File: src/rtl/ascon_bdi_packer.sv
// Byte-to-word packer feeding the Ascon core bdi interface.
// Holds one word in an accumulator and one in an output register, so input keeps flowing while the core stalls.
package ascon_bdi_pkg;
    typedef enum logic [2:0] {
        D_NULL  = 3'd0,
        D_NONCE = 3'd1,
        D_AD    = 3'd2,
        D_MSG   = 3'd3,
        D_TAG   = 3'd4
    } e_data_type;
endpackage

module ascon_bdi_packer
    import ascon_bdi_pkg::*;
#(
    parameter int CCW = 32
) (
    input  logic                 clk,
    input  logic                 rst,
    input  logic [7:0]           in_data,
    input  logic                 in_valid,
    output logic                 in_ready,
    input  e_data_type           in_type,
    input  logic                 in_last,
    input  logic                 in_eoi,
    output logic [CCW-1:0]       bdi,
    output logic [CCW/8-1:0]     bdi_valid,
    input  logic                 bdi_ready,
    output e_data_type           bdi_type,
    output logic                 bdi_eot,
    output logic                 bdi_eoi,
    output logic                 err
);

    localparam int BPW   = CCW / 8;
    localparam int CNT_W = $clog2(BPW);
    localparam int N_W   = CNT_W + 1;

    // Contiguous byte-valid mask with the lowest n lanes set.
    function automatic logic [BPW-1:0] mask_of(input logic [N_W-1:0] n);
        logic [BPW-1:0] m;
        for (int i = 0; i < BPW; i++) begin
            if (i < int'(n)) begin
                m[i] = 1'b1;
            end else begin
                m[i] = 1'b0;
            end
        end
        return m;
    endfunction

    logic [CNT_W-1:0] cnt_r;
    logic [CCW-1:0]   data_r;
    logic [N_W-1:0]   n_r;
    e_data_type       type_r;
    logic             last_r;
    logic             eoi_r;
    logic             acc_full_r;

    logic [CCW-1:0]   bdi_r;
    logic [BPW-1:0]   bdi_valid_r;
    e_data_type       bdi_type_r;
    logic             bdi_eot_r;
    logic             bdi_eoi_r;
    logic             err_r;

    logic             in_ready_s;
    logic             accept_s;
    logic             eff_last_s;
    logic             complete_s;
    logic             out_busy_s;
    logic             out_free_s;
    logic             transfer_s;
    logic             proto_err_s;
    logic [CCW-1:0]   data_merge_s;
    logic [CCW-1:0]   src_data_s;
    logic [N_W-1:0]   src_n_s;
    e_data_type       src_type_s;
    logic             src_last_s;
    logic             src_eoi_s;

    assign in_ready_s  = !rst && !acc_full_r;
    assign accept_s    = in_valid && in_ready_s;
    // in_eoi alone still has to close the word, otherwise the core would never see the end of input.
    assign eff_last_s  = in_last || in_eoi;
    assign complete_s  = accept_s && ((cnt_r == CNT_W'(BPW - 1)) || eff_last_s);
    assign out_busy_s  = (bdi_valid_r != {BPW{1'b0}});
    assign out_free_s  = !out_busy_s || bdi_ready;
    assign transfer_s  = (acc_full_r || complete_s) && out_free_s;
    assign proto_err_s = accept_s &&
                         ((in_eoi && !in_last) ||
                          ((cnt_r != {CNT_W{1'b0}}) && (in_type != type_r)));

    // Accumulator contents with the incoming byte dropped into lane cnt.
    always_comb begin
        data_merge_s = data_r;
        for (int lane = 0; lane < BPW; lane++) begin
            if (cnt_r == CNT_W'(lane)) begin
                data_merge_s[8*lane +: 8] = in_data;
            end else begin
                data_merge_s[8*lane +: 8] = data_r[8*lane +: 8];
            end
        end
    end

    // Word offered to the output register: a parked full word, or the one completing this cycle.
    always_comb begin
        src_data_s = data_r;
        src_n_s    = n_r;
        src_type_s = type_r;
        src_last_s = last_r;
        src_eoi_s  = eoi_r;
        if (acc_full_r) begin
            src_data_s = data_r;
            src_n_s    = n_r;
            src_type_s = type_r;
            src_last_s = last_r;
            src_eoi_s  = eoi_r;
        end else begin
            src_data_s = data_merge_s;
            src_n_s    = {1'b0, cnt_r} + N_W'(1);
            if (cnt_r == {CNT_W{1'b0}}) begin
                src_type_s = in_type;
            end else begin
                src_type_s = type_r;
            end
            src_last_s = eff_last_s;
            src_eoi_s  = in_eoi;
        end
    end

    // Accumulator: collects bytes, parks a complete word while the output register is occupied.
    always_ff @(posedge clk) begin
        if (rst) begin
            cnt_r      <= {CNT_W{1'b0}};
            data_r     <= {CCW{1'b0}};
            n_r        <= {N_W{1'b0}};
            type_r     <= D_NULL;
            last_r     <= 1'b0;
            eoi_r      <= 1'b0;
            acc_full_r <= 1'b0;
        end else if (transfer_s) begin
            cnt_r      <= {CNT_W{1'b0}};
            data_r     <= {CCW{1'b0}};
            n_r        <= {N_W{1'b0}};
            type_r     <= D_NULL;
            last_r     <= 1'b0;
            eoi_r      <= 1'b0;
            acc_full_r <= 1'b0;
        end else if (complete_s) begin
            cnt_r      <= {CNT_W{1'b0}};
            data_r     <= src_data_s;
            n_r        <= src_n_s;
            type_r     <= src_type_s;
            last_r     <= src_last_s;
            eoi_r      <= src_eoi_s;
            acc_full_r <= 1'b1;
        end else if (accept_s) begin
            cnt_r  <= cnt_r + CNT_W'(1);
            data_r <= data_merge_s;
            if (cnt_r == {CNT_W{1'b0}}) begin
                type_r <= in_type;
            end else begin
                type_r <= type_r;
            end
        end else begin
            cnt_r <= cnt_r;
        end
    end

    // Output register: stable until the core takes it, reloaded in the same cycle when a word is ready.
    always_ff @(posedge clk) begin
        if (rst) begin
            bdi_r       <= {CCW{1'b0}};
            bdi_valid_r <= {BPW{1'b0}};
            bdi_type_r  <= D_NULL;
            bdi_eot_r   <= 1'b0;
            bdi_eoi_r   <= 1'b0;
        end else if (transfer_s) begin
            bdi_r       <= src_data_s;
            bdi_valid_r <= mask_of(src_n_s);
            bdi_type_r  <= src_type_s;
            bdi_eot_r   <= src_last_s;
            bdi_eoi_r   <= src_eoi_s;
        end else if (out_busy_s && bdi_ready) begin
            bdi_r       <= {CCW{1'b0}};
            bdi_valid_r <= {BPW{1'b0}};
            bdi_type_r  <= D_NULL;
            bdi_eot_r   <= 1'b0;
            bdi_eoi_r   <= 1'b0;
        end else begin
            bdi_valid_r <= bdi_valid_r;
        end
    end

    // Sticky protocol error, cleared only by reset.
    always_ff @(posedge clk) begin
        if (rst) begin
            err_r <= 1'b0;
        end else if (proto_err_s) begin
            err_r <= 1'b1;
        end else begin
            err_r <= err_r;
        end
    end

    assign in_ready  = in_ready_s;
    assign bdi       = bdi_r;
    assign bdi_valid = bdi_valid_r;
    assign bdi_type  = bdi_type_r;
    assign bdi_eot   = bdi_eot_r;
    assign bdi_eoi   = bdi_eoi_r;
    assign err       = err_r;

endmodule
File: config.mk
export PLATFORM = asap7
export DESIGN_NAME = ascon_bdi_packer
export DESIGN_NICKNAME = d
export VERILOG_FILES = /design/src/rtl/ascon_bdi_packer.sv
export SDC_FILE = /design/constraint.sdc
export NUM_CORES = 1
export LEC_CHECK = 0
export BUFFER_PORTS_ARGS = -buffer_cell BUFx4_ASAP7_75t_R
export CAP_MARGIN = 10
export CORE_UTILIZATION = 52
export CORNER = BC
export CTS_CLUSTER_DIAMETER = 50
export DETAILED_ROUTE_END_ITERATION = 8
export GPL_ROUTABILITY_DRIVEN = 0
export PLACE_DENSITY = 0.81
export SLEW_MARGIN = 10
export SYNTH_ARGS = -nofsm -noshare
export SYNTH_HDL_FRONTEND = slang
export SYNTH_SLANG_ARGS = --single-unit
File: constraint.sdc
# times in ps, capacitances in fF
create_clock -name clk -period 220 [get_ports clk]
set_input_delay 66 -clock clk [delete_from_list [all_inputs] [get_ports clk]]
set_output_delay 66 -clock clk [all_outputs]
set_load 2 [all_outputs]
==> flow_summary_export.csv, run 1 <==
group,metric,value,unit
floorplan,die_h,12.5,um
sta,tightest_slew,58.1,ps
floorplan,die_w,12.5,um
route,vias,3948,
layout,seqCellArea,24.8,sq um
cts,cts_buffers,9,
floorplan,rows,38,
setup_path,slowest_stage,"DFFHQNx1",
layout,drive_gt1_share,42.3,%
route,vias_per_cell,7.01,
logic_synthesis,synth_top_area_share,43.6,%
grt,grt_max_degree,28,
layout,nFillCells,559,
setup_path,critical_path_class,"flip-flop to output port",
layout,final_area,67.1,sq um
floorplan,io_pins,60,
cts,clk_root_buffer_cell,"BUFx2",
logic_synthesis,synth_common_cells,"85 x DFFHQNx1, 59 x INVx1, 39 x OAI22x1, 29 x NOR2x1, 27 x OA22x2",
floorplan,core_area,107,sq um
setup_path,path_cells,"BUFx6f, AND2x4, BUFx4",
place,dpl_cell_area,65.5,sq um
route,drt_pre_antenna_iters,4,
route,drc_errors,0,
setup_path,max_stage_delay,45,ps
floorplan,initial_core_util,53.2,%
setup_path,worstSetupStartpoint,"acc_full_r",
sta,fin_crit,214,ps
layout,nNetsFinal,500,
setup_path,startpoint_type,"flip-flop",
sta,setup_tns,0,ps
outcome,status,"complete, no violations",
setup_path,crit_path_end_kind,"output port",
logic_synthesis,synth-warning-count,1,
cts,clkLatencyLatePin,48,ps
pwr,power_frac_seq,54.3,%
sta,max_freq,4660,MHz
cts,cts_hold_buf,0,
route,ant_nets,0,
setup_path,worst_ep_required_time,154,ps
pwr,ir_worst_vdd,6.65,mV
sta,skew,4.34,ps
logic_synthesis,ys_types,27,
place,dp_hpwl,785,um
grt,grt_pass1_wl,1690,um
pwr,powerDensity,17000,mW/mm^2
logic_synthesis,ys.flop_type,"DFFHQNx1",
pwr,power.switching,338,uW
cts,clock-sinks,85,
route,wl,1060,um
logic_synthesis,netlist_area,56.9,sq um
route,drt_iter0_drc,109,
logic_synthesis,syn_nets,429,
layout,multiInputGateArea,26.9,sq um
sta,relSlewSlack,81.8,%
route,wl_per_cell,1.88,um
setup_path,path_max_fanout,14,
grt,grt_use_total,8.49,%
sta,fin_crit_sh,97.5,%
floorplan,dieArea,155,sq um
sta,maxSlewViolCount,0,
setup_path,worstPathArrival,148,ps
cts,cts.path.max_buffers,2,
logic_synthesis,async_reset_ff_share,0,%
logic_synthesis,synth-seq-cells,85,
pwr,internal-power,803,uW
pwr,switching_share,29.6,%
logic_synthesis,avgSynthCellArea,0.138,sq um
logic_synthesis,yosysSeqAreaShare,43.6,%
logic_synthesis,yosysTopAreaCell,"DFFHQNx1",
pwr,p_leak,0.0429,uW
pwr,clkPwrFrac,27.5,%
cts,cts.clk_slew.worst_paths,31,ps
logic_synthesis,synth_cells,412,
setup_path,r2r-start,"acc_full_r",
logic_synthesis,synth_area_leaders,"DFFHQNx1 44%, OAI22x1 10%, OA22x2 6.9%, OA211x2 5.1%, INVx1 4.5%",
sta,setup_viol,0,
flow_run,cap_viol_max_count,0,
sta,grt_setup_unrepaired,"yes",
pwr,comb_power_share,18.3,%
layout,syn_to_final_growth,17.9,%
logic_synthesis,synthMostInstantiatedCell,"DFFHQNx1",
grt,gr-total-overflow,0,
min_path,hold_class,"flip-flop to flip-flop",
min_path,hp-start,"bdi[8]",
cts,cts_tree,"built",
sta,hold_viol,0,
layout,diodes,0,
place,io_buffers,59,
cts,htree_levels,3,
grt,grt_pass1_vias,3693,
[sequential cells by signal, indices dropped and copies added (netlist names), 2 cells and up]
name       count
bdi           32
bdi_type       3
bdi_valid      4
cnt_r          2
data_r        32
n_r            3
type_r         3
[final timing paths]
| check | endpoint | slack, ps | cells after the start |
|---|---|---|---|
| setup / recovery | in_ready | 6 | 3 |
| hold / removal | bdi[8] | 36 | 1 |
| setup reg to reg | bdi[2] | 7 | 8 |
| hold reg to reg | bdi[8] | 36 | 1 |
[area by class of cell]
cell class / instances / area share (%)
multi-input cells: 239 / 40.0
flip-flops and latches: 85 / 37.0
repair buffers: 88 / 13.8
inverters: 60 / 3.93
well taps: 76 / 3.30
clock buffers: 10 / 1.33
clock inverters: 5 / 0.630
[per-stage QoR]
stage	hold WS (ps)	instances	total power, uW	setup slack [ps]	utilization, %
global placement	35.2	547	846	-8.56	61.3
detailed placement	35.3	547	848	-10.4	61.3
global route	37.1	563	1170	-0.792	62.7
CTS	36.1	563	1140	1.26	62.6
floorplan	34.3	412	795	0.00547	-
finish	36.0	563	1140	5.60	62.7
[power by group through the flow]
stage | clock (uW) | combinational [uW] | sequential [uW]
2_1_floorplan | 0 | 154 | 641
3_3_place_gp | 0 | 205 | 642
3_5_place_dp | 0 | 206 | 642
4_1_cts | 316 | 208 | 619
5_1_grt | 333 | 216 | 620
6_report | 314 | 208 | 619
[cells by family (layout without fill, tap and decap cells)]
family	after synthesis	count (layout)	synth area share [%]
flip-flops	85	85	43.6
XOR/XNOR	4	4	1.13
AO/OA/AOI/OAI	136	136	30.5
AND/OR/NAND/NOR	99	99	15.5
buffers and inverters	88	163	9.36
[cell usage in the layout (no fill, tap or decap)]
| cell | count |
|---|---|
| BUFx2 | 9 |
| OR3x1 | 6 |
| OA31x2 | 3 |
| BUFx12 | 1 |
| BUFx4 | 59 |
| INVx5 | 2 |
| AOI21x1 | 2 |
| OAI22x1 | 39 |
| DFFHQNx1 | 85 |
| INVx3 | 3 |
| OR4x2 | 2 |
| OR2x2 | 6 |
| OA211x2 | 25 |
| OAI21x1 | 2 |
| AND4x1 | 3 |
| AND3x1 | 15 |
| XNOR2x2 | 1 |
| AND2x4 | 1 |
| OA22x2 | 27 |
| AO32x1 | 1 |
| OR4x1 | 1 |
| NAND2x1 | 23 |
| XOR2x2 | 3 |
| NOR2x1 | 29 |
| INVx1 | 59 |
| BUFx3 | 17 |
| AO21x1 | 16 |
| OA21x2 | 21 |
| AND2x2 | 12 |
| NAND2x2 | 1 |
| BUFx6f | 12 |
| INVx2 | 1 |
[routing by layer]
layer | global-route usage [%] | wire length [um] | vias to the layer above
M6 | 0 | 0 | 0
M5 | 1.76 | 31 | 0
M1 | - | - | 1557
M7 | 0 | 0 | -
M3 | 17.6 | 528 | 228
M4 | 3.12 | 99 | 35
M2 | 18.9 | 399 | 2128
[critical path, delay by kind of cell (launching register included)]
family                 cells  cell delay [ps]
buffers and inverters      2               38
DFF                        1               45
and+or+nand+nor            1               16
[what timing repair did]
action | CTS | global route
setup buffers | 1 | 0
endpoints found under the setup margin | 1 | 1
gates resized for setup | 0 | 5
No activity file was read; power rests on OpenSTA's default activity.
==> run 2, diff against run 1 <==
- clock period: 220 -> 195 ps (I/O delays scaled with it)
==> flow_summary_export.csv, run 2 (synthesis gave the netlist of run 1 again) <==
group,metric,value,unit
sta,tightest_slew,84.4,ps
sta,setup_tns,-34.1,ps
place,dp_hpwl,764,um
floorplan,core_area,107,sq um
layout,final_cells,569,
outcome,status,"complete, but fails checks",
setup_path,path_max_fanout,11,
setup_path,worst_ep_required_time,231,ps
sta,hold_ws,30.1,ps
floorplan,rows,38,
sta,setup_viol,18,
layout,nNetsFinal,505,
route,drt_iter0_drc,154,
pwr,internal-power,1060,uW
grt,grt_pass1_vias,3732,
setup_path,startpoint_type,"flip-flop",
sta,fin_crit,199,ps
sta,hold_viol,0,
setup_path,crit_path_end_kind,"flip-flop",
setup_path,critical_path_class,"flip-flop to flip-flop",
pwr,powerDensity,20900,mW/mm^2
sta,max_freq,5030,MHz
grt,gr-total-overflow,0,
cts,cts_hold_buf,0,
pwr,switching_share,25.9,%
flow_run,cap_viol_max_count,0,
grt,grt_use_total,8.59,%
pwr,power.switching,371,uW
floorplan,initial_core_util,53.2,%
cts,htree_levels,3,
sta,skew,4.72,ps
route,vias,3948,
outcome,violations,"negative setup slack",
pwr,p_leak,0.0446,uW
sta,grt_setup_unrepaired,"yes",
cts,cts_buffers,9,
route,drt_pre_antenna_iters,4,
layout,syn_to_final_growth,20.4,%
cts,cts_tree,"built",
place,dpl_cell_area,65.8,sq um
floorplan,die_w,12.5,um
layout,drive_gt1_share,43.2,%
route,vias_per_cell,6.94,
route,wl_per_cell,1.86,um
sta,worst_slack,-3.98,ps
sta,relSlewSlack,73.6,%
setup_path,worstPathArrival,235,ps
pwr,power_frac_seq,48.8,%
cts,clkLatencyLatePin,50,ps
floorplan,die_h,12.5,um
layout,final_area,68.5,sq um
place,place_ws,-18.2,ps
grt,grt_max_degree,28,
sta,fin_crit_sh,102,%
place,io_buffers,59,
route,wl,1060,um
cts,clk_root_buffer_cell,"BUFx2",
layout,final_common_cell,"DFFHQNx1",
layout,final_cell_mix,"85 x DFFHQNx1, 59 x INVx1, 58 x BUFx4",
floorplan,dieArea,155,sq um
place,dp_cells,548,
pwr,ir_worst_vdd,6.54,mV
min_path,hold_class,"input pin to flip-flop",
layout,diodes,0,
pwr,comb_power_share,16.4,%
route,ant_nets,0,
pwr,clkPwrFrac,34.7,%
cts,cts.clk_slew.worst_paths,31,ps
cts,cts.path.max_buffers,2,
cts,clock-sinks,85,
grt,grt_pass1_wl,1710,um
route,drc_errors,0,
floorplan,io_pins,60,
sta,maxSlewViolCount,0,
run 2: cell count changes in the layout (fill, tap and decap cells not counted), sizes merged:
cell	previous run	this run
BUF	98	109
INV	65	60
run 2: area by class of cell:
class / instances / area [sq um]
fill: 546 / 38.4
multi-input combinational: 239 / 26.9
sequential: 85 / 24.8
timing repair buffer: 93 / 9.78
inverter: 60 / 2.64
tap: 76 / 2.22
clock buffer: 16 / 2.14
run 2: routing by layer:
| metal | global-route usage, % | wire [um] | share of wire, % | up-vias |
|---|---|---|---|---|
| M7 | 0 | 0 | 0 | - |
| M6 | 0 | 0 | 0 | 0 |
| M5 | 2.52 | 33 | 3.1 | 0 |
| M4 | 3.17 | 102 | 9.7 | 45 |
| M3 | 17.6 | 525 | 50 | 203 |
| M2 | 18.6 | 395 | 37 | 2132 |
| M1 | - | - | - | 1568 |
run 2: path summary, 6_finish.rpt:
check | slack (ps) | cells past startpoint | to | start
worst max register to register | -4 | 8 | bdi[2] | acc_full_r
worst max-delay path | -4 | 8 | bdi[2] | acc_full_r
worst min-delay path | 30 | 3 | err | rst
worst min register to register | 36 | 1 | bdi_type[2] | bdi_type[2]
run 2: power by group through the flow:
stage          logic (uW)  clock network [uW]  registers [uW]
6_report              236                 498             699
5_1_grt               245                 520             700
4_1_cts               235                 498             699
3_5_place_dp          231                   0             725
3_3_place_gp          229                   0             725
2_1_floorplan         182                   0             723
run 2: per-stage QoR:
| step | power (uW) | util (%) |
|---|---|---|
| after floorplan | 905 | - |
| after detailed placement | 956 | 61.5 |
| final | 1430 | 64.0 |
| after global placement | 954 | 61.5 |
| after CTS | 1430 | 63.8 |
| after global routing | 1470 | 64.0 |
run 2: what timing repair did:
action                     in CTS  in global routing
gates resized for setup         4                  2
pin swaps                       2                  8
gates cloned                    0                  2
hold endpoints to repair        0                  0
setup endpoints to repair       1                 32
setup buffers                   3                  0
run 2: worst max-delay path, cell delays in order (launching register included):
cell and delay (ps):
DFFHQNx1 45, BUFx3 16, INVx2 6, OR3x1 23, BUFx6f 17, OR4x1 29, BUFx6f 17, OA22x2 19
OAI22x1 10
==> run 3, diff against run 2 <==
- REMOVE_ABC_BUFFERS: unset -> 1
==> flow_summary_export.csv, run 3 (synthesis gave the netlist of run 1 again) <==
group,metric,value,unit
sta,max_freq,4960,MHz
floorplan,die_w,12.5,um
cts,cts_buffers,9,
sta,grt_setup_unrepaired,"yes",
pwr,total_power,1480,uW
min_path,hold_end,"bdi_valid[1]",
setup_path,max_stage_delay,46,ps
grt,m2_usage,20.5,%
grt,grt_max_degree,28,
layout,diodes,0,
route,drc_errors,0,
layout,syn_to_final_growth,21.1,%
sta,relSlewSlack,78.1,%
layout,final_cells,572,
sta,skew,4.59,ps
route,wl,1090,um
floorplan,io_pins,60,
layout,final_cell_mix,"85 x DFFHQNx1, 59 x INVx1, 58 x BUFx4",
setup_path,critical_path_class,"flip-flop to flip-flop",
setup_path,worstPathArrival,239,ps
pwr,p_leak,0.0452,uW
pwr,powerDensity,21400,mW/mm^2
floorplan,core_area,107,sq um
setup_path,worst_ep_required_time,232,ps
sta,setup_tns,-90.9,ps
floorplan,rows,38,
cts,cts.clk_slew.worst_paths,34,ps
setup_path,crit_path_end_kind,"flip-flop",
place,dp_cells,550,
layout,final_common_cell,"DFFHQNx1",
layout,nNetsFinal,508,
route,drt_pre_antenna_iters,4,
cts,htree_levels,3,
grt,m4_usage,2.15,%
cts,cts.path.max_buffers,2,
grt,gr-total-overflow,0,
route,wl_per_cell,1.90,um
floorplan,dieArea,155,sq um
min_path,hp-start,"bdi_ready",
cts,cts_tree,"built",
setup_path,path_max_fanout,11,
cts,clk_root_buffer_cell,"BUFx2",
pwr,ir_worst_vdd,8.11,mV
min_path,hold_class,"input pin to flip-flop",
sta,setup_viol,25,
place,dp_hpwl,770,um
cts,clkLatencyLatePin,50,ps
grt,gr-usage-m3,16.8,%
outcome,violations,"negative setup slack",
sta,fin_crit,202,ps
grt,grt_pass1_wl,1760,um
route,vias_per_cell,6.97,
setup_path,r2r_slack,-7,ps
setup_path,startpoint_type,"flip-flop",
layout,nFillCells,530,
place,io_buffers,59,
sta,fin_crit_sh,103,%
setup_path,reg2reg_to,"bdi[2]",
outcome,status,"complete, but fails checks",
sta,tightest_slew,70.1,ps
setup_path,r2r-start,"acc_full_r",
cts,clock-sinks,85,
floorplan,initial_core_util,53.2,%
route,drt_iter0_drc,145,
setup_path,worst_path_most_repeated_cell,"BUFx6f",
sta,maxSlewViolCount,0,
sta,worst_slack,-6.77,ps
grt,top_usage_layer,"M2",
sta,hold_viol,0,
min_path,hold_path_depth,3,
flow_run,cap_viol_max_count,0,
setup_path,path_cells,"BUFx3, INVx2, OR3x1, BUFx6f, OR4x1, BUFx6f, OA22x2, OAI22x1",
setup_path,slowest_stage,"DFFHQNx1",
route,ant_nets,0,
grt,grt_pass1_vias,3744,
grt,grt_use_total,8.83,%
floorplan,die_h,12.5,um
route,vias,3986,
layout,drive_gt1_share,43.3,%
setup_path,reg2reg_depth,8,
run 3: area by class of cell:
type	count	area, sq um	share of cell area, %
multi-input combinational	239	26.9	39.0
sequential	85	24.8	36.0
timing repair buffer	96	10.1	14.6
inverter	60	2.64	3.83
tap	76	2.22	3.22
clock buffer	13	2.00	2.90
clock inverter	3	0.321	0.466
run 3: how the worst max path moves through the flow:
stage,startpoint,endpoint,slack [ps],depth (start not counted)
finish,acc_full_r,bdi[2],-7,8
detailed placement,in_valid,bdi[12],-26,7
global route,acc_full_r,bdi[4],-11,8
CTS,acc_full_r,bdi[2],-5,8
floorplan,in_last,bdi[0],-89,5
global placement,in_valid,bdi[11],-25,7
run 3: layer usage:
metal | vias to the layer above | share of wire, % | wire length (um)
M7 | - | 0 | 0
M6 | 0 | 0 | 0
M5 | 0 | 4.8 | 52
M4 | 54 | 8.7 | 94
M3 | 216 | 47 | 509
M2 | 2142 | 40 | 429
M1 | 1574 | - | -
run 3: critical path, delay by kind of cell, from the launching register on:
kind / cells / cell delay (ps)
buffers and inverters: 4 / 55
flip-flops: 1 / 46
AND/OR/NAND/NOR: 2 / 53
AO/OA/AOI/OAI: 2 / 31
run 3: stage by stage:
step / area, sq um / util, % / setup WS (ps) / hold slack [ps]
floorplan: 54.2 / - / -89.3 / 34.3
global placement: 65.8 / 61.5 / -24.9 / 35.2
detailed placement: 65.8 / 61.5 / -25.5 / 35.2
CTS: 68.5 / 64.0 / -4.68 / 29.2
global route: 68.9 / 64.4 / -11.3 / 27.1
finish: 68.9 / 64.4 / -6.77 / 30.6
run 3: what timing repair did:
item | 4_1_cts | 5_1_grt
gates resized for setup | 7 | 5
setup buffers | 3 | 2
setup endpoints to repair | 1 | 41
gates cloned | 0 | 2
hold buffers | 0 | 0
pin swaps | 25 | 5
run 3: power by group:
group | internal [uW] | switching (uW) | total, uW | leakage, uW
sequential | 683 | 15.2 | 699 | 0.0140
combinational | 110 | 129 | 240 | 0.0292
clock | 284 | 254 | 538 | 0.00202
total | 1080 | 398 | 1480 | 0.0452
